`config.mk`:
```
export PLATFORM = asap7
export DESIGN_NAME = fillscreen_pattern
export DESIGN_NICKNAME = d
export VERILOG_FILES = /design/src/rtl/fillscreen_pattern.sv
export SDC_FILE = /design/constraint.sdc
export NUM_CORES = 1
export LEC_CHECK = 0
export ABC_CLOCK_PERIOD_IN_PS = 482
export BUFFER_PORTS_ARGS = -buffer_cell BUFx2_ASAP7_75t_R
export CORE_AREA = 1 1 8 8.2
export CORNER = TC
export DETAILED_ROUTE_END_ITERATION = 8
export DIE_AREA = 0 0 9 9.2
export PLACE_DENSITY = 0.73
export SLEW_MARGIN = 20
export SYNTH_ARGS = -nofsm -noshare
export SYNTH_HDL_FRONTEND = slang
export SYNTH_SLANG_ARGS = --single-unit
```
`constraint.sdc`:
```
# times in ps, capacitances in fF
create_clock -name clk -period 482 [get_ports clk]
set_input_delay 48.2 -clock clk [delete_from_list [all_inputs] [get_ports clk]]
set_output_delay 48.2 -clock clk [all_outputs]
set_load 2 [all_outputs]
```
`src/rtl/fillscreen_pattern.sv`:
```
// Column-major framebuffer sweep that plots one pixel per accepted cycle.
// The pixel colour comes from a pattern mode that is latched together with the base colour at start.
module fillscreen_pattern #(
    parameter int unsigned WIDTH    = 160,
    parameter int unsigned HEIGHT   = 120,
    parameter int unsigned X_W      = 8,
    parameter int unsigned Y_W      = 7,
    parameter int unsigned COLOUR_W = 3
) (
    input  logic                clk,
    input  logic                rst_n,
    input  logic                start,
    input  logic [1:0]          mode,
    input  logic [COLOUR_W-1:0] colour,
    input  logic                plot_ready,
    output logic [X_W-1:0]      vga_x,
    output logic [Y_W-1:0]      vga_y,
    output logic [COLOUR_W-1:0] vga_colour,
    output logic                vga_plot,
    output logic                busy,
    output logic                done
);

    typedef enum logic [1:0] {IDLE, FILL, DONE} state_e;

    state_e              state_q, state_d;
    logic [X_W-1:0]      x_q, x_d, nx;
    logic [Y_W-1:0]      y_q, y_d, ny;
    logic [COLOUR_W-1:0] pix_q, pix_d, col_lat_q, col_lat_d;
    logic [1:0]          mode_q, mode_d;
    logic                accept, last_px;

    function automatic logic [COLOUR_W-1:0] pattern(input logic [1:0]          m,
                                                    input logic [COLOUR_W-1:0] c,
                                                    input logic [X_W-1:0]      px,
                                                    input logic [Y_W-1:0]      py);
        case (m)
            2'd0:    return c;
            2'd1:    return COLOUR_W'(px);
            2'd2:    return COLOUR_W'(py);
            default: return (px[0] ^ py[0]) ? ~c : c;
        endcase
    endfunction

    assign accept  = (state_q == FILL) && plot_ready;
    assign last_px = (x_q == X_W'(WIDTH - 1)) && (y_q == Y_W'(HEIGHT - 1));

    always_ff @(posedge clk or negedge rst_n) begin
        if (!rst_n) state_q <= IDLE;
        else        state_q <= state_d;
    end

    always_comb begin
        state_d = state_q;
        case (state_q)
            IDLE:    if (start) state_d = FILL;
            FILL:    if (accept && last_px) state_d = DONE;
            DONE:    if (!start) state_d = IDLE;
            default: state_d = IDLE;
        endcase
    end

    always_comb begin
        vga_x      = x_q;
        vga_y      = y_q;
        vga_colour = pix_q;
        vga_plot   = (state_q == FILL);
        busy       = (state_q == FILL);
        done       = (state_q == DONE);
    end

    // The colour of the next pixel is computed here, so it is registered with its coordinates.
    always_comb begin
        x_d       = x_q;
        y_d       = y_q;
        pix_d     = pix_q;
        mode_d    = mode_q;
        col_lat_d = col_lat_q;
        nx        = x_q;
        if (y_q == Y_W'(HEIGHT - 1)) begin
            ny = '0;
            nx = x_q + X_W'(1);
        end else begin
            ny = y_q + Y_W'(1);
        end
        if (state_q == IDLE && start) begin
            mode_d    = mode;
            col_lat_d = colour;
            x_d       = '0;
            y_d       = '0;
            pix_d     = pattern(mode, colour, '0, '0);
        end else if (accept && !last_px) begin
            x_d   = nx;
            y_d   = ny;
            pix_d = pattern(mode_q, col_lat_q, nx, ny);
        end
    end

    always_ff @(posedge clk or negedge rst_n) begin
        if (!rst_n) begin
            x_q       <= '0;
            y_q       <= '0;
            pix_q     <= '0;
            mode_q    <= '0;
            col_lat_q <= '0;
        end else begin
            x_q       <= x_d;
            y_q       <= y_d;
            pix_q     <= pix_d;
            mode_q    <= mode_d;
            col_lat_q <= col_lat_d;
        end
    end

endmodule

```
==> results.md <==
- DRC Markers: 0
- Antenna-violating nets left: 0
- Fmax: between 2 and 3 GHz
- P&R area growth vs syn: 16.9%
- Predominant post-synthesis flop cell: DFFASRHQNx1
- CTS tree: done
- Critical Path End Type: flop
- Die ar.: 82.8 µm²
- Final Wtd Congestion: 0.504
- Post_cts resized: 0
- Vias per cell: 6.32
- H-tree levels: 1
- I/O pins: 30
- Synth Instances: 178
- Die H: 9.20 µm
- Worst hold path class: input port to async pin
- Chip Width: around 9 µm
- Status: finished, final reports clean
- Slew Viols, Final: 0
- Hold buffers post-CTS: 0
- Worst Setup Start Kind: flop
- Yosys reg bits: 25
- Net Sw Frac: roughly 39%
- Setup ws final: 108 ps
- # Post-CTS Setup Buffers: 0
- CTS clock-pin slew for the worst setup and hold paths: 41 ps
- Total power draw: approximately 200 µW
- CP max FO: 11
- Unrepaired setup endpoints after global routing: false
- DR pass1 iterations: 3
- VDD IR-drop max: 1690 µV
- Min Hold Slack: 7.51 ps
- Combinational share of power: approximately 44%
- Site Rows: 26
- Setup CP Type: flop to flop
- Core Region: 48.9 µm²
- Pin count of the biggest net entering global routing: 26
- # clock sinks: 25
- Syn Std Cell Area: 24.0 µm²
- Fin. Hold Viols: 0
- Antenna diodes: 0
- Ys async rst share: 100%
- First-pass GRT wire length: 717 µm
- Clk buf depth: 2
- Total wire length: 433 µm
- Final setup violation count: 0
- Int Pwr: 122 µW
- Max_slew headroom: about two thirds
- Reg power frac: between 40 and 50%
- Share of layout cells above drive strength 1: 35.4%
- Vias in the first global route: 1597
- GRT Util Overall: 6.63%
- Grt ovf: 0
- Syn Area/Cell: between 0.1 and 0.15 µm²
- PwrDens: between 7000 and 8000 mW/mm²
- TritonCTS Buffers: 3
- Place WS: 115 ps
- Req. time, crit path: 517 ps
- Worst EP arrival: roughly 410 ps
- NetSw: 78.0 µW
- Initial core utilization: 49.2%
- Fin crit period: about 370 ps
- Yosys warning count: 1
- Vias: 1756
- Skew-Pair Late Insertion Delay: 50 ps
- Max cap viols: 0
- HPWL Detailed: roughly 330 µm
- Fin nets: 236
- Setup TNS: 0 ps
- Unique masters post-synth: 36
- Seq/Total Area, Yosys: 39.4%
- Root Buffer: BUFx2
- Clk pwr share: a little over an eighth
- PortBufs: 29
- Final Cycle Share: about 78%
- Routed len/inst: 1.56 µm
- Worst Skew: between 4 and 5 ps
- Drt initial violations: 56
- Pleak: 19.9 nW
- Worst Max-Slew Pin Slew: ~110 ps
==> cells in the mapped netlist, types with 2 or more instances <==
cell type | n | area, µm²
AND4x1 | 2 | 0.204
AO221x1 | 2 | 0.292
DFFASRHQNx1 | 25 | 9.48
AOI21x1 | 3 | 0.350
XNOR2x2 | 8 | 1.28
AND3x1 | 7 | 0.612
INVx1 | 24 | 1.05
OR4x1 | 2 | 0.204
NOR3x1 | 2 | 0.321
OR3x1 | 7 | 0.612
OA21x2 | 10 | 1.02
AO21x1 | 19 | 1.66
OAI21x1 | 3 | 0.350
OR4x2 | 2 | 0.233
OR5x1 | 3 | 0.350
OA211x2 | 3 | 0.350
BUFx3 | 2 | 0.175
NOR2x1 | 6 | 0.525
AND5x1 | 2 | 0.233
BUFx6f | 3 | 0.437
AO32x1 | 3 | 0.350
OR2x2 | 3 | 0.262
BUFx2 | 4 | 0.292
NAND2x1 | 9 | 0.787
OR5x2 | 2 | 0.262
AND2x2 | 12 | 1.05
==> metrics by stage <==
stage | instances | cell area, µm² | util (%)
2_1_floorplan | 202 | 25.1 | -
3_3_place_gp | 274 | 27.8 | 56.9
3_5_place_dp | 274 | 27.8 | 56.9
4_1_cts | 278 | 28.1 | 57.5
5_1_grt | 278 | 28.1 | 57.5
6_report | 278 | 28.1 | 57.5
==> critical path, stage by stage, from the launching register on <==
cell,delay [ps]
DFFASRHQNx1,102
OR5x1,60
OR3x2,49
OA31x2,43
OR5x2,62
NAND2x1,12
OA211x2,28
==> layout by cell type, fill, tap and decap left out <==
| cell | synthesis | routed |
|---|---|---|
| OA31x2 | 1 | 1 |
| AND4x2 | 1 | 1 |
| OR3x2 | 1 | 1 |
| OA21x2 | 10 | 10 |
| AND5x1 | 2 | 2 |
| DFFASRHQNx1 | 25 | 25 |
| AO21x1 | 19 | 19 |
| OAI21x1 | 3 | 3 |
| INVx1 | 24 | 24 |
| AOI21x1 | 3 | 3 |
| AND2x2 | 12 | 12 |
| TIEHIx1 | 1 | 25 |
| BUFx2 | 4 | 33 |
| AOI221x1 | 1 | 1 |
| XNOR2x2 | 8 | 8 |
| AO221x1 | 2 | 2 |
| AO32x1 | 3 | 3 |
| OR2x4 | 1 | 1 |
| INVx2 | 1 | 1 |
| AND3x1 | 7 | 7 |
| OA211x2 | 3 | 3 |
| OR3x1 | 7 | 7 |
| NOR3x1 | 2 | 2 |
| AND4x1 | 2 | 2 |
| OR2x2 | 3 | 3 |
| NAND2x1 | 9 | 9 |
| NOR2x1 | 6 | 6 |
| XOR2x2 | 1 | 1 |
| OR5x1 | 3 | 3 |
| XNOR2x1 | 1 | 1 |
| OR4x1 | 2 | 2 |
| OR4x2 | 2 | 2 |
| OR5x2 | 2 | 2 |
| AND3x2 | 1 | 1 |
==> power by group through the flow <==
stage | registers, mW | logic, mW | clock network (mW)
after floorplan | 0.0808 | 0.0758 | 0
after global placement | 0.0860 | 0.0887 | 0
after detailed placement | 0.0862 | 0.0886 | 0
after CTS | 0.0843 | 0.0890 | 0.0272
after global routing | 0.0858 | 0.0932 | 0.0286
final | 0.0845 | 0.0885 | 0.0265
==> flip-flops by register name, indices dropped and copies added (netlist names) <==
register    cells
vga_x           8
vga_y           7
col_lat_q       3
vga_colour      3
mode_q          2
state_q         2
==> final cells by class <==
type | instances | area (µm²)
Clock buffer | 4 | 0.292
Fill cell | 310 | 20.8
Inverter | 25 | 1.11
Multi-Input combinational cell | 118 | 12.5
Sequential cell | 25 | 9.48
Tap cell | 52 | 1.52
Tie cell | 25 | 1.09
Timing Repair Buffer | 29 | 2.11
==> path summary, 6_finish.rpt <==
kind | from | end | slack (ps) | depth (start not counted)
setup / recovery | vga_y[0] | vga_x[4] | 108 | 6
hold / removal | rst_n | state_q[1] | 8 | 1
setup reg to reg | vga_y[0] | vga_x[4] | 108 | 6
hold reg to reg | vga_colour[2] | vga_colour[2] | 64 | 1
max in group asynchronous | rst_n | mode_q[0] | 447 | 1
min in group clk | colour[1] | col_lat_q[1] | 12 | 2
==> cell families (layout without fill, tap and decap cells) <==
kind of cell | count (synthesis) | in the layout | synth area share [%]
xor+xnor | 10 | 10 | 6.73
compound gates | 45 | 45 | 20.0
simple gates | 63 | 63 | 25.3
other cells | 1 | 25 | 0.182
buf+inv | 34 | 58 | 8.37
flops | 25 | 25 | 39.4
==> metal layers <==
metal,track usage (%),vias up,wire length [µm]
M2,16.7,950,173
M6,0,0,0
M1,-,681,-
M5,2.29,0,15
M3,11.7,108,192
M7,0,-,0
M4,2.04,17,51
(Power assumes the default switching activity.)
